`config.mk`:
```
export PLATFORM = ihp-sg13g2
export DESIGN_NAME = box_sprite_drawer_flat
export DESIGN_NICKNAME = d
export VERILOG_FILES = /design/src/rtl/box_sprite_drawer_if.sv /design/src/rtl/box_sprite_drawer.sv /design/src/flat_wrapper.sv
export SDC_FILE = /design/constraint.sdc
export NUM_CORES = 1
export LEC_CHECK = 0
export BUFFER_PORTS_ARGS = -buffer_cell sg13g2_buf_2
export CORE_MARGIN = 20
export CORE_UTILIZATION = 43
export DETAILED_ROUTE_END_ITERATION = 8
export SYNTH_ARGS = -nofsm -noshare
export SYNTH_HDL_FRONTEND = slang
export SYNTH_SLANG_ARGS = --single-unit
```
`constraint.sdc`:
```
create_clock -name clock -period 5.45 [get_ports clock]
set_input_delay 0.8175 -clock clock [delete_from_list [all_inputs] [get_ports clock]]
set_output_delay 0.8175 -clock clock [all_outputs]
set_load 0.05 [all_outputs]
```
`src/rtl/box_sprite_drawer_if.sv`:
```
// Sprite drawer bus: game-side start request plus VGA adapter write port.
// Master requests a draw and consumes pixels; slave is the drawer.
interface box_sprite_drawer_if;
  logic       start;
  logic       erase;
  logic [7:0] org_x;
  logic [6:0] org_y;
  logic [2:0] bg_colour;
  logic       busy;
  logic       done;
  logic       plot;
  logic [7:0] x;
  logic [6:0] y;
  logic [2:0] colour;

  modport master (
    output start, erase, org_x, org_y, bg_colour,
    input  busy, done, plot, x, y, colour
  );

  modport slave (
    input  start, erase, org_x, org_y, bg_colour,
    output busy, done, plot, x, y, colour
  );
endinterface

```
`src/rtl/box_sprite_drawer.sv`:
```
// Box sprite drawer: plots a table of filled rectangles one pixel per clock,
// relative to a latched origin, clipped to the screen, with an erase mode.
module box_sprite_drawer #(
  parameter int NUM_BOXES = 7,
  parameter int SCREEN_W  = 160,
  parameter int SCREEN_H  = 120,
  parameter logic [NUM_BOXES*33-1:0] BOX_TABLE = '0
) (
  input logic          clock,
  input logic          resetn,
  box_sprite_drawer_if.slave bus
);
  typedef enum logic [1:0] {IDLE, LOAD, DRAW, DONE} state_t;

  localparam logic [3:0] LAST = 4'(NUM_BOXES - 1);

  state_t      state;
  logic [3:0]  idx;
  logic [7:0]  col;
  logic [6:0]  row;
  logic        ers;
  logic [7:0]  ox;
  logic [6:0]  oy;
  logic [2:0]  bg;

  logic [32:0] ent;
  logic [7:0]  dx, w;
  logic [6:0]  dy, h;
  logic [2:0]  bc, pc;
  logic [7:0]  nc;
  logic [6:0]  nr;
  logic [8:0]  px;
  logic [7:0]  py;
  logic        on, empty, last_px, last_box;

  // Current entry decode and address of the pixel shown next cycle
  always_comb begin
    ent = '0;
    for (int i = 0; i < NUM_BOXES; i++)
      if (idx == 4'(i))
        ent = BOX_TABLE[33*i +: 33];
    {dx, dy, w, h, bc} = ent;
    empty    = (w == 8'd0) || (h == 7'd0);
    last_px  = (col == w - 8'd1) && (row == h - 7'd1);
    last_box = (idx == LAST);
    nc = 8'd0;
    nr = 7'd0;
    if (state == DRAW) begin
      if (col == w - 8'd1) begin
        nc = 8'd0;
        nr = row + 7'd1;
      end else begin
        nc = col + 8'd1;
        nr = row;
      end
    end
    px = {1'b0, ox} + {1'b0, dx} + {1'b0, nc};
    py = {1'b0, oy} + {1'b0, dy} + {1'b0, nr};
    on = (px < 9'(SCREEN_W)) && (py < 8'(SCREEN_H));
    pc = ers ? bg : bc;
  end

  // Sequencer: walks boxes and pixels, registering the adapter outputs
  always_ff @(posedge clock) begin
    if (!resetn) begin
      state      <= IDLE;
      idx        <= 4'd0;
      col        <= 8'd0;
      row        <= 7'd0;
      ers        <= 1'b0;
      ox         <= 8'd0;
      oy         <= 7'd0;
      bg         <= 3'd0;
      bus.busy   <= 1'b0;
      bus.done   <= 1'b0;
      bus.plot   <= 1'b0;
      bus.x      <= 8'd0;
      bus.y      <= 7'd0;
      bus.colour <= 3'd0;
    end else begin
      bus.done <= 1'b0;
      case (state)
        IDLE: begin
          if (bus.start) begin
            ers      <= bus.erase;
            ox       <= bus.org_x;
            oy       <= bus.org_y;
            bg       <= bus.bg_colour;
            idx      <= 4'd0;
            bus.busy <= 1'b1;
            state    <= LOAD;
          end
        end
        LOAD: begin
          col <= 8'd0;
          row <= 7'd0;
          if (empty) begin
            if (last_box) begin
              state    <= DONE;
              bus.done <= 1'b1;
            end else begin
              idx <= idx + 4'd1;
            end
          end else begin
            state      <= DRAW;
            bus.plot   <= on;
            bus.x      <= px[7:0];
            bus.y      <= py[6:0];
            bus.colour <= pc;
          end
        end
        DRAW: begin
          if (last_px) begin
            bus.plot   <= 1'b0;
            bus.x      <= 8'd0;
            bus.y      <= 7'd0;
            bus.colour <= 3'd0;
            if (last_box) begin
              state    <= DONE;
              bus.done <= 1'b1;
            end else begin
              idx   <= idx + 4'd1;
              state <= LOAD;
            end
          end else begin
            col        <= nc;
            row        <= nr;
            bus.plot   <= on;
            bus.x      <= px[7:0];
            bus.y      <= py[6:0];
            bus.colour <= pc;
          end
        end
        DONE: begin
          state    <= IDLE;
          bus.busy <= 1'b0;
        end
        default: state <= IDLE;
      endcase
    end
  end
endmodule

```
`src/flat_wrapper.sv`:
```
// flat-port wrapper written by rule: the top's interface ports become plain ports
module box_sprite_drawer_flat 
#(
  parameter int NUM_BOXES = 7,
  parameter int SCREEN_W  = 160,
  parameter int SCREEN_H  = 120,
  parameter logic [NUM_BOXES*33-1:0] BOX_TABLE = '0
)
  (clock, resetn, bus_start, bus_erase, bus_org_x, bus_org_y, bus_bg_colour, bus_busy, bus_done, bus_plot, bus_x, bus_y, bus_colour);
  box_sprite_drawer_if bus_i ();
  input logic clock;
  input logic resetn;
  input wire logic [$bits(bus_i.start)-1:0] bus_start;
  input wire logic [$bits(bus_i.erase)-1:0] bus_erase;
  input wire logic [$bits(bus_i.org_x)-1:0] bus_org_x;
  input wire logic [$bits(bus_i.org_y)-1:0] bus_org_y;
  input wire logic [$bits(bus_i.bg_colour)-1:0] bus_bg_colour;
  output wire logic [$bits(bus_i.busy)-1:0] bus_busy;
  output wire logic [$bits(bus_i.done)-1:0] bus_done;
  output wire logic [$bits(bus_i.plot)-1:0] bus_plot;
  output wire logic [$bits(bus_i.x)-1:0] bus_x;
  output wire logic [$bits(bus_i.y)-1:0] bus_y;
  output wire logic [$bits(bus_i.colour)-1:0] bus_colour;
  assign bus_i.start = bus_start;
  assign bus_i.erase = bus_erase;
  assign bus_i.org_x = bus_org_x;
  assign bus_i.org_y = bus_org_y;
  assign bus_i.bg_colour = bus_bg_colour;
  assign bus_busy = bus_i.busy;
  assign bus_done = bus_i.done;
  assign bus_plot = bus_i.plot;
  assign bus_x = bus_i.x;
  assign bus_y = bus_i.y;
  assign bus_colour = bus_i.colour;
  box_sprite_drawer #(.NUM_BOXES(NUM_BOXES), .SCREEN_W(SCREEN_W), .SCREEN_H(SCREEN_H), .BOX_TABLE(BOX_TABLE)) u_core (.clock(clock), .resetn(resetn), .bus(bus_i));
endmodule
```
### After elaboration in Yosys (flattened, before gate mapping)

Index checks and enable logic that the tools add are counted.

* word-level logic and storage cells: 69
* flip-flop bits (word level): 61

* reduce and logical (&&, ||, !) cells: 11
* muxes and demuxes: 27
* add/sub/neg operators: 5
* equality and inequality tests: 10
* order comparisons: 2

Operators with widths (number)
* $mux 8: 4
* $mux 7: 4
* $pmux 8 s2: 1
* $pmux 7 s2: 1
* $mux 4: 3
* $pmux 4 s3: 1
* $add 8x8->9: 1
* $lt 9x8->1 const B: 1
* $add 7x7->8: 1
* $add 8x1->8 const B: 1
* $eq 8x8->1 const B: 1
* $lt 8x7->1 const B: 1
* $mux 2: 4
* $pmux 2 s4: 1
* $add 7x1->7 const B: 1
* $eq 7x7->1 const B: 1
* $mux 3: 2
* $reduce_and 2->1: 3
* $reduce_and 3->1: 2
* $add 4x1->4 const B: 1
* $eq 2x2->1 const B: 2
* $eq 4x3->1 const B: 1
* $mux 1: 4
* $ne 2x1->1 const B: 2
* other kinds (7): 11

### Logic depth before layout (Yosys ltp)

Gate-level depths: netlist (run 1).

* word-level depth: 7
* gate-level depth with buffers: 13
* gate-level depth less buffers: 10

### Least setup slack after synthesis (run 1)

OpenSTA, ideal clock, no wires.

* kind: reg-to-reg
* start point: register u_core.col[7]
* end point: register, netlist name u_core.bus.y[5]
* cell stages (with the launch flop): 13
* path slack: 3535 ps
* required time: 5324 ps
* data arrival time: 1789 ps
* setup time: 126 ps
* buffers on the path: 2
* path through: dfrbpq_1 > buf_8 > nand4_1 > nor3_1 > mux2_1 > buf_1 > a21oi_1 > a21oi_2 > a221oi_1 > xnor2_1 > xnor2_1 > nand3_1 > a21oi_1

* longest elaborated chain between the ends: 5

RTL lines
* start: declaration: line box_sprite_drawer.sv:19 `logic [7:0] col;`
* start signal: assignment: line box_sprite_drawer.sv:126 `col <= nc;`
* $eq 8x8->1 *: line box_sprite_drawer.sv:44, box_sprite_drawer.sv:49
* $mux 7: line box_sprite_drawer.sv:49 `if (col == w - 8'd1) begin`
* $mux 7: line box_sprite_drawer.sv:48 `if (state == DRAW) begin`
* $add 7x7->8: line box_sprite_drawer.sv:58 `py = {1'b0, oy} + {1'b0, dy} + {1'b0, nr};`
* $mux 7 *: line box_sprite_drawer.sv:113 `if (last_px) begin`

Mark *: on every way between the ends. The rest lies on a longest branch, timed or not.
A chain may end at the register's enable or synchronous reset.

### Worst setup path after layout (run 1)

* start point: register u_core.state[0]
* end point: register, netlist name u_core.bus.x[7]

* longest elaborated chain between the ends: 4

RTL lines
* start: declaration: line box_sprite_drawer.sv:17 `state_t state;`
* start signal: assignment: line box_sprite_drawer.sv:66 `state <= IDLE;`
* start signal: assignment: line box_sprite_drawer.sv:91 `state <= LOAD;`
* start signal: assignment: line box_sprite_drawer.sv:99 `state <= DONE;`
* $eq 2x2->1 *: line box_sprite_drawer.sv:48, box_sprite_drawer.sv:82
* $mux 8: line box_sprite_drawer.sv:48
* $add 8x8->9: line box_sprite_drawer.sv:57 `px = {1'b0, ox} + {1'b0, dx} + {1'b0, nc};`
* $mux 8: line box_sprite_drawer.sv:113

Marks and branches as above.

==> impl_metrics.prom, run 1 <==
# TYPE chip_impl_metric gauge
chip_impl_info{name="run_status",value="complete, but fails checks"} 1
chip_impl_info{name="violations",value="fanout limit"} 1
chip_impl_metric{name="fin_total_pwr",unit="mW"} 1.03
chip_impl_metric{name="power.clock.fraction",unit="%"} 34.3
chip_impl_metric{name="globalplace.congestion",unit=""} 0.516
chip_impl_metric{name="fin_setup_tns",unit="ps"} 0
chip_impl_info{name="timing.rr.start",value="u_core.state[0]"} 1
chip_impl_metric{name="detailedRoute.firstIterationViolations",unit=""} 268
chip_impl_metric{name="fin_nets",unit=""} 653
chip_impl_metric{name="final_core_utilization",unit="%"} 51.7
chip_impl_metric{name="grtUsageTotal",unit="%"} 7.16
chip_impl_info{name="most-common-layout-cells",value="sg13g2_a21oi_1 (62), sg13g2_dfrbpq_1 (61), sg13g2_tiehi (61)"} 1
chip_impl_metric{name="max_clock_freq",unit="MHz"} 417
chip_impl_metric{name="layout_min_cycle_time",unit="ps"} 2400
chip_impl_metric{name="viasPerCell",unit=""} 6.17
chip_impl_metric{name="grt_pass1_wl",unit="um"} 23500
chip_impl_metric{name="worstRegToRegCells",unit=""} 11
chip_impl_metric{name="port_buffers",unit=""} 42
chip_impl_metric{name="yosys.area_share.xor_xnor",unit="%"} 7.29
chip_impl_info{name="worst_r2r_endpoint",value="u_core.bus.x[7]"} 1
chip_impl_metric{name="hpwlAfterDp",unit="um"} 11700
chip_impl_info{name="final_common_cell",value="sg13g2_a21oi_1"} 1
chip_impl_metric{name="post-cts-setup-buffers",unit=""} 0
chip_impl_metric{name="finalClockSkew",unit="ps"} 8.44
chip_impl_metric{name="synthToLayoutAreaGrowth",unit="%"} 14.3
chip_impl_metric{name="yosys-mux-area-fraction",unit="%"} 0.492
chip_impl_metric{name="power-per-cell-area",unit="nW/um^2"} 123
chip_impl_metric{name="ir_worst_vdd",unit="mV"} 2.05
chip_impl_info{name="ranking_of_synthesized_cells_by_area",value="sg13g2_dfrbpq_1 (41%), sg13g2_a21oi_1 (7.6%), sg13g2_nor2_1 (5.5%), sg13g2_xnor2_1 (5.3%), sg13g2_nand2_1 (5.0%)"} 1
chip_impl_metric{name="internal-power",unit="uW"} 862
chip_impl_info{name="min-delay-path-class",value="flip-flop to flip-flop"} 1
chip_impl_metric{name="fanout_violations",unit=""} 1
chip_impl_metric{name="synth_warnings",unit=""} 1
chip_impl_metric{name="fin_area",unit="sq um"} 8420
chip_impl_metric{name="number_of_design_rule_violations_left_after_detail_routing",unit=""} 0
chip_impl_metric{name="first_global_vias",unit=""} 3820
chip_impl_metric{name="antenna_found_initial",unit=""} 0
chip_impl_metric{name="chipHeight",unit="um"} 171
chip_impl_metric{name="worstSkewPairLatency",unit="ps"} 330
chip_impl_metric{name="hold_violations",unit=""} 0
chip_impl_info{name="dominant_combinational_cell_family_by_area_after_synthesis",value="simple AND/OR/NAND/NOR gates"} 1
chip_impl_metric{name="drive_above_1_share",unit="%"} 9.97
chip_impl_metric{name="firstDrtPassIters",unit=""} 4
chip_impl_metric{name="yosys_register_bits",unit=""} 61
chip_impl_metric{name="wl_per_instance",unit="um"} 23.7
chip_impl_metric{name="setup_viol_count_final",unit=""} 0
chip_impl_info{name="tritoncts",value="done"} 1
chip_impl_metric{name="post-synth-top-area-fraction",unit="%"} 40.5
chip_impl_metric{name="post_synthesis_instance_area",unit="sq um"} 7370
chip_impl_info{name="critical_path.cell_chain",value="buf_1, nor2b_1, nand2_1, nor4_1, a22oi_1, o21ai_1, nand3_1, a21oi_1, o21ai_1, or4_1, nand3_1"} 1
chip_impl_info{name="setup.worst_path.start_class",value="flip-flop"} 1
chip_impl_metric{name="finalWirelength",unit="um"} 15000
chip_impl_info{name="cts-root-buf",value="sg13g2_buf_4"} 1
chip_impl_metric{name="routed-wl-metal4",unit="um"} 525
chip_impl_metric{name="count_of_cell_types_in_the_netlist",unit=""} 34
chip_impl_metric{name="maxSlewHeadroom",unit="%"} 84.8
chip_impl_info{name="endpoint",value="u_core.bus.x[7]"} 1
chip_impl_metric{name="cts.clk_slew.worst_paths",unit="ps"} 30
chip_impl_metric{name="p_switching",unit="uW"} 172
chip_impl_metric{name="timing.max_cap.violations",unit=""} 0
chip_impl_metric{name="wl_metal3",unit="um"} 7030
chip_impl_metric{name="grt-ovfl-total",unit=""} 0
chip_impl_metric{name="syn_area_per_cell",unit="sq um"} 14.2
chip_impl_metric{name="min_period_over_period",unit="%"} 44.0
chip_impl_metric{name="numClockSinks",unit=""} 61
chip_impl_metric{name="initial_core_util",unit="%"} 45.3
chip_impl_metric{name="critical_path_required",unit="ps"} 5660
chip_impl_info{name="grt_setup_unrepaired",value="no"} 1
chip_impl_metric{name="power.share.sequential",unit="%"} 60.4
chip_impl_metric{name="area_enclosed_by_the_die_boundary",unit="sq um"} 29200
chip_impl_metric{name="cts_made_buffers",unit=""} 17
chip_impl_info{name="postSynth.topFlopCell",value="sg13g2_dfrbpq_1"} 1
chip_impl_metric{name="rows",unit=""} 33
chip_impl_metric{name="worst-r2r-setup-slack",unit="ps"} 3050
chip_impl_metric{name="crit_path_max_fanout",unit=""} 8
chip_impl_metric{name="num_vias",unit=""} 3901
chip_impl_metric{name="timing_worst_slew_pin_value",unit="ps"} 381
chip_impl_metric{name="seq_area_frac_synth",unit="%"} 40.5
chip_impl_metric{name="h-tree-depth",unit=""} 4
chip_impl_metric{name="wl_metal2",unit="um"} 7450
chip_impl_metric{name="placement.cell_area",unit="sq um"} 8020
chip_impl_metric{name="syn_inst",unit=""} 519
chip_impl_metric{name="die-width",unit="um"} 171
chip_impl_metric{name="static-leakage-power",unit="nW"} 520
chip_impl_metric{name="synth_simple_gate_area_share",unit="%"} 28.5
chip_impl_metric{name="power.share.combinational",unit="%"} 5.3
chip_impl_metric{name="antenna_violating_nets_post_route",unit=""} 0
chip_impl_metric{name="finalMaxSlewViolations",unit=""} 0
chip_impl_info{name="cp-end-kind",value="flip-flop"} 1
chip_impl_info{name="crit_slowest_cell",value="sg13g2_nor4_1"} 1
chip_impl_metric{name="cts.repair.resized",unit=""} 0
chip_impl_info{name="worst-setup-path-type",value="flip-flop to flip-flop"} 1
chip_impl_metric{name="grt_max_degree",unit=""} 17
chip_impl_metric{name="post_cts_hold_buffer_count",unit=""} 0
chip_impl_info{name="crit_path_start",value="u_core.state[0]"} 1
chip_impl_metric{name="critical_path_arrival",unit="ps"} 2610
chip_impl_metric{name="ctsLongestPathBuffers",unit=""} 2
chip_impl_metric{name="timing.critical_path.slowest_cell_delay",unit="ps"} 340
chip_impl_info{name="synth_largest_area_cell",value="sg13g2_dfrbpq_1"} 1
chip_impl_metric{name="io_pins",unit=""} 43
chip_impl_metric{name="well_tap_count",unit=""} 0
chip_impl_metric{name="switching_share_of_power",unit="%"} 16.7
chip_impl_metric{name="fp.coreArea",unit="sq um"} 16300
chip_impl_metric{name="number_of_antenna_diodes",unit=""} 0
chip_impl_metric{name="synth_compound_gate_area_share",unit="%"} 16.0
## layout make-up
type	count	area, sq um
Inverter	11	59.9
Tie cell	61	443
Clock buffer	17	392
Fill cell	981	7860
Clock inverter	3	16.3
Sequential cell	61	2990
Timing Repair Buffer	82	671
Multi-Input combinational cell	397	3850
## worst max-delay path, delay by kind of cell, from the launching register on
| family | cells | cell delay (ps) |
|---|---|---|
| and+or+nand+nor | 6 | 1240 |
| AOI/OAI and AO/OA | 4 | 700 |
| DFF | 1 | 180 |
| buffers and inverters | 1 | 160 |
## cells in the mapped netlist (3+ instances only)
library cell     number
sg13g2_a21o_1         5
sg13g2_a21oi_1       62
sg13g2_a221oi_1       9
sg13g2_a22oi_1       15
sg13g2_and2_1        17
sg13g2_and3_1         3
sg13g2_and4_1         4
sg13g2_buf_1         34
sg13g2_buf_2          9
sg13g2_buf_8          5
sg13g2_dfrbpq_1      61
sg13g2_inv_1         11
sg13g2_nand2_1       51
sg13g2_nand2b_1      25
sg13g2_nand3_1       24
sg13g2_nand3b_1       3
sg13g2_nand4_1        9
sg13g2_nor2_1        56
sg13g2_nor2b_1        8
sg13g2_nor3_1        10
sg13g2_nor4_1        12
sg13g2_o21ai_1       27
sg13g2_or2_1          9
sg13g2_or4_1          3
sg13g2_xnor2_1       27
sg13g2_xor2_1        10
## power groups by stage
stage | clock (mW) | sequential (mW) | combinational, mW
4_1_cts | 0.365 | 0.625 | 0.0542
3_3_place_gp | 0 | 0.631 | 0.0532
2_1_floorplan | 0 | 0.628 | 0.0402
5_1_grt | 0.382 | 0.625 | 0.0618
3_5_place_dp | 0 | 0.631 | 0.0539
6_report | 0.355 | 0.625 | 0.0549
## metrics by stage
stage,hold slack (ps),worst slack [ps],instances
3_3_place_gp,285,3110,612
3_5_place_dp,293,3080,612
5_1_grt,311,2860,632
6_report,293,3050,632
4_1_cts,303,3070,632
2_1_floorplan,282,3530,579
## routing by layer
metal   global-route usage, %  vias up  part of all wire (%)
Metal1                      -     1996                     -
Metal2                   16.8     1788                    50
Metal3                   12.2      117                    47
Metal4                  0.110        0                   3.5
Metal5                      0        -                     0
## how the worst min path moves through the flow
stage	from	depth (start not counted)	to	slack [ps]
4_1_cts	u_core.bus.plot	2	u_core.bus.plot	300
2_1_floorplan	u_core.ers	2	u_core.ers	280
6_report	u_core.bus.plot	2	u_core.bus.plot	290
5_1_grt	u_core.bus.plot	2	u_core.bus.plot	310
3_5_place_dp	u_core.bus.plot	2	u_core.bus.plot	290
3_3_place_gp	u_core.bus.colour[2]	2	u_core.bus.colour[2]	290
## cell families after synthesis
kind of cell / after synthesis
buffers and inverters: 60
other: 1
XOR/XNOR: 37
AO/OA/AOI/OAI: 119
flip-flops: 61
multiplexers: 2
AND/OR/NAND/NOR: 239
## sequential cells by signal (all words and copies together) (netlist names), 4 cells and up
name,cells
u_core.ox,8
u_core.row,7
u_core.col,8
u_core.idx,4
u_core.oy,7
u_core.bus.x,8
u_core.bus.y,7
(Power assumes the default switching activity.)
==> run 2: changes to the inputs <==
- clock period: 5.45 -> 2.4 ns (I/O delays scaled with it)
==> run 2 against run 1 <==
  * The flow still finishes with violations (fanout limit)
  * Combinational power grew 130%
  * Sequential power grew 130%
  * Die area is the same
  * Worst hold slack lost 90 ps
  * Highest routed layer unchanged
==> impl_metrics.prom, run 2 (synthesis results as in run 1) <==
# TYPE chip_impl_metric gauge
chip_impl_info{name="run_status",value="complete, but fails checks"} 1
chip_impl_info{name="violations",value="fanout limit"} 1
chip_impl_metric{name="fanout_violations",unit=""} 1
chip_impl_metric{name="first_global_vias",unit=""} 3717
chip_impl_metric{name="die-width",unit="um"} 171
chip_impl_info{name="setup.worst_path.start_class",value="flip-flop"} 1
chip_impl_metric{name="layout_min_cycle_time",unit="ps"} 2220
chip_impl_metric{name="rows",unit=""} 33
chip_impl_metric{name="cts_made_buffers",unit=""} 17
chip_impl_info{name="cp-end-kind",value="flip-flop"} 1
chip_impl_metric{name="synthToLayoutAreaGrowth",unit="%"} 14.7
chip_impl_info{name="timing.rr.start",value="u_core.col[1]"} 1
chip_impl_metric{name="viasPerCell",unit=""} 5.98
chip_impl_metric{name="wl_per_instance",unit="um"} 23.9
chip_impl_metric{name="n_fill_cell",unit=""} 971
chip_impl_info{name="tritoncts",value="done"} 1
chip_impl_metric{name="power-per-cell-area",unit="nW/um^2"} 279
chip_impl_metric{name="fin_total_pwr",unit="mW"} 2.36
chip_impl_metric{name="setup_viol_count_final",unit=""} 0
chip_impl_metric{name="timing.max_cap.violations",unit=""} 0
chip_impl_metric{name="globalplace.congestion",unit=""} 0.517
chip_impl_info{name="path_common_cell",value="sg13g2_o21ai_1"} 1
chip_impl_metric{name="grt_pass1_wl",unit="um"} 23600
chip_impl_metric{name="h-tree-depth",unit=""} 4
chip_impl_info{name="critical_path.cell_chain",value="nand4_1, buf_1, nor3_1, and3_1, xor2_1, nand2_1, xnor2_1, and2_1, a22oi_1, o21ai_1, o21ai_1"} 1
chip_impl_metric{name="final_critical_path_setup_slack",unit="ps"} 185
chip_impl_metric{name="finalMaxSlewViolations",unit=""} 0
chip_impl_metric{name="preCtsSetupSlack",unit="ps"} 220
chip_impl_metric{name="critical_path_required",unit="ps"} 2610
chip_impl_metric{name="io_pins",unit=""} 43
chip_impl_metric{name="fin_worst_hold_slack",unit="ps"} 204
chip_impl_metric{name="static-leakage-power",unit="nW"} 520
chip_impl_info{name="crit_slowest_cell",value="sg13g2_nand4_1"} 1
chip_impl_info{name="layout_top_registers",value="u_core.bus.x (8), u_core.col (8), u_core.ox (8)"} 1
chip_impl_metric{name="ctsLongestPathBuffers",unit=""} 2
chip_impl_metric{name="finalClockSkew",unit="ps"} 6.26
chip_impl_metric{name="fin_area",unit="sq um"} 8460
chip_impl_metric{name="fin_setup_tns",unit="ps"} 0
chip_impl_metric{name="antenna_found_initial",unit=""} 0
chip_impl_metric{name="fin_nets",unit=""} 657
chip_impl_metric{name="cts.clk_slew.worst_paths",unit="ps"} 30
chip_impl_metric{name="antenna_violating_nets_post_route",unit=""} 0
chip_impl_metric{name="grt-ovfl-total",unit=""} 0
chip_impl_metric{name="area_enclosed_by_the_die_boundary",unit="sq um"} 29200
chip_impl_metric{name="finalWirelength",unit="um"} 15200
chip_impl_metric{name="well_tap_count",unit=""} 0
chip_impl_info{name="min-delay-path-class",value="input port to flip-flop"} 1
chip_impl_metric{name="post-cts-setup-buffers",unit=""} 0
chip_impl_metric{name="timing_worst_slew_pin_value",unit="ps"} 366
chip_impl_metric{name="initial_core_util",unit="%"} 45.3
chip_impl_metric{name="grt_max_degree",unit=""} 17
chip_impl_metric{name="hpwlAfterDp",unit="um"} 11900
chip_impl_metric{name="drive_above_1_share",unit="%"} 10.1
chip_impl_metric{name="num_vias",unit=""} 3801
chip_impl_metric{name="critical_path.n_buffers_inverters",unit=""} 1
chip_impl_metric{name="post_cts_hold_buffer_count",unit=""} 0
chip_impl_metric{name="placement.cell_area",unit="sq um"} 8050
chip_impl_metric{name="ir_worst_vdd",unit="mV"} 2.95
chip_impl_metric{name="fp.coreArea",unit="sq um"} 16300
chip_impl_metric{name="crit_path_max_fanout",unit=""} 8
chip_impl_metric{name="critical_path_arrival",unit="ps"} 2420
chip_impl_metric{name="cts.repair.resized",unit=""} 0
chip_impl_info{name="final_common_cell",value="sg13g2_a21oi_1"} 1
chip_impl_metric{name="number_of_antenna_diodes",unit=""} 0
chip_impl_info{name="worst-setup-path-type",value="flip-flop to flip-flop"} 1
chip_impl_info{name="cts-root-buf",value="sg13g2_buf_4"} 1
chip_impl_metric{name="min_period_over_period",unit="%"} 92.3
chip_impl_metric{name="number_of_design_rule_violations_left_after_detail_routing",unit=""} 0
chip_impl_metric{name="maxSlewHeadroom",unit="%"} 85.4
chip_impl_metric{name="hold_violations",unit=""} 0
chip_impl_metric{name="firstDrtPassIters",unit=""} 4
chip_impl_info{name="most-common-layout-cells",value="sg13g2_a21oi_1 (62), sg13g2_dfrbpq_1 (61), sg13g2_tiehi (61)"} 1
chip_impl_info{name="timing.critical_path.max_delay_family",value="simple AND/OR/NAND/NOR gates"} 1
chip_impl_info{name="grt_setup_unrepaired",value="no"} 1
chip_impl_info{name="timing.hold.worst.start",value="bus_org_y[6]"} 1
chip_impl_metric{name="numClockSinks",unit=""} 61
chip_impl_metric{name="timing.critical_path.slowest_cell_delay",unit="ps"} 310
chip_impl_metric{name="worstSkewPairLatency",unit="ps"} 330
chip_impl_metric{name="max_clock_freq",unit="MHz"} 451
chip_impl_metric{name="chipHeight",unit="um"} 171
chip_impl_info{name="crit_path_start",value="u_core.col[1]"} 1
chip_impl_metric{name="grtUsageTotal",unit="%"} 7.15
chip_impl_metric{name="port_buffers",unit=""} 42
chip_impl_metric{name="detailedRoute.firstIterationViolations",unit=""} 212
## run 2: cell count changes in the layout (fill, tap and decap cells not counted)
cell          before  now
sg13g2_buf_1      40   43
sg13g2_buf_2      42   43
## run 2: worst paths after layout
| check | to | slack, ps | cells after the start |
|---|---|---|---|
| max | u_core.bus.plot | 180 | 11 |
| min | u_core.oy[6] | 200 | 3 |
| max reg2reg | u_core.bus.plot | 180 | 11 |
| min reg2reg | u_core.bus.plot | 290 | 2 |
## run 2: through the flow
stage / std cells / utilization (%)
2_1_floorplan: 579 / -
3_3_place_gp: 616 / 49.4
6_report: 636 / 51.9
5_1_grt: 636 / 51.9
3_5_place_dp: 616 / 49.4
4_1_cts: 636 / 51.9
## run 2: metal layers
layer	wire [um]	GRT usage (%)	vias to the layer above
Metal5	0	0	-
Metal4	691	0.110	0
Metal3	7010	11.9	120
Metal2	7470	17.1	1681
Metal1	-	-	2000
## run 2: layout make-up
cell class	instances	area [sq um]	share of cell area, %
timing repair buffer	86	702	8.30
tie	61	443	5.24
inverter	11	59.9	0.708
sequential	61	2990	35.3
clock buffer	17	392	4.64
multi-input combinational	397	3850	45.6
clock inverter	3	16.3	0.193
## run 2: report_power, final
part | internal [mW] | total (mW) | switching [mW]
Combinational | 0.0496 | 0.125 | 0.0750
Clock | 0.505 | 0.810 | 0.305
Sequential | 1.40 | 1.42 | 0.0183
Total | 1.96 | 2.36 | 0.398
## run 2: worst min-delay path: cells and delay by family
| family | cells | cell delay (ps) |
|---|---|---|
| AO/OA/AOI/OAI | 1 | 50 |
| buffers and inverters | 1 | 60 |
| AND/OR/NAND/NOR | 1 | 30 |
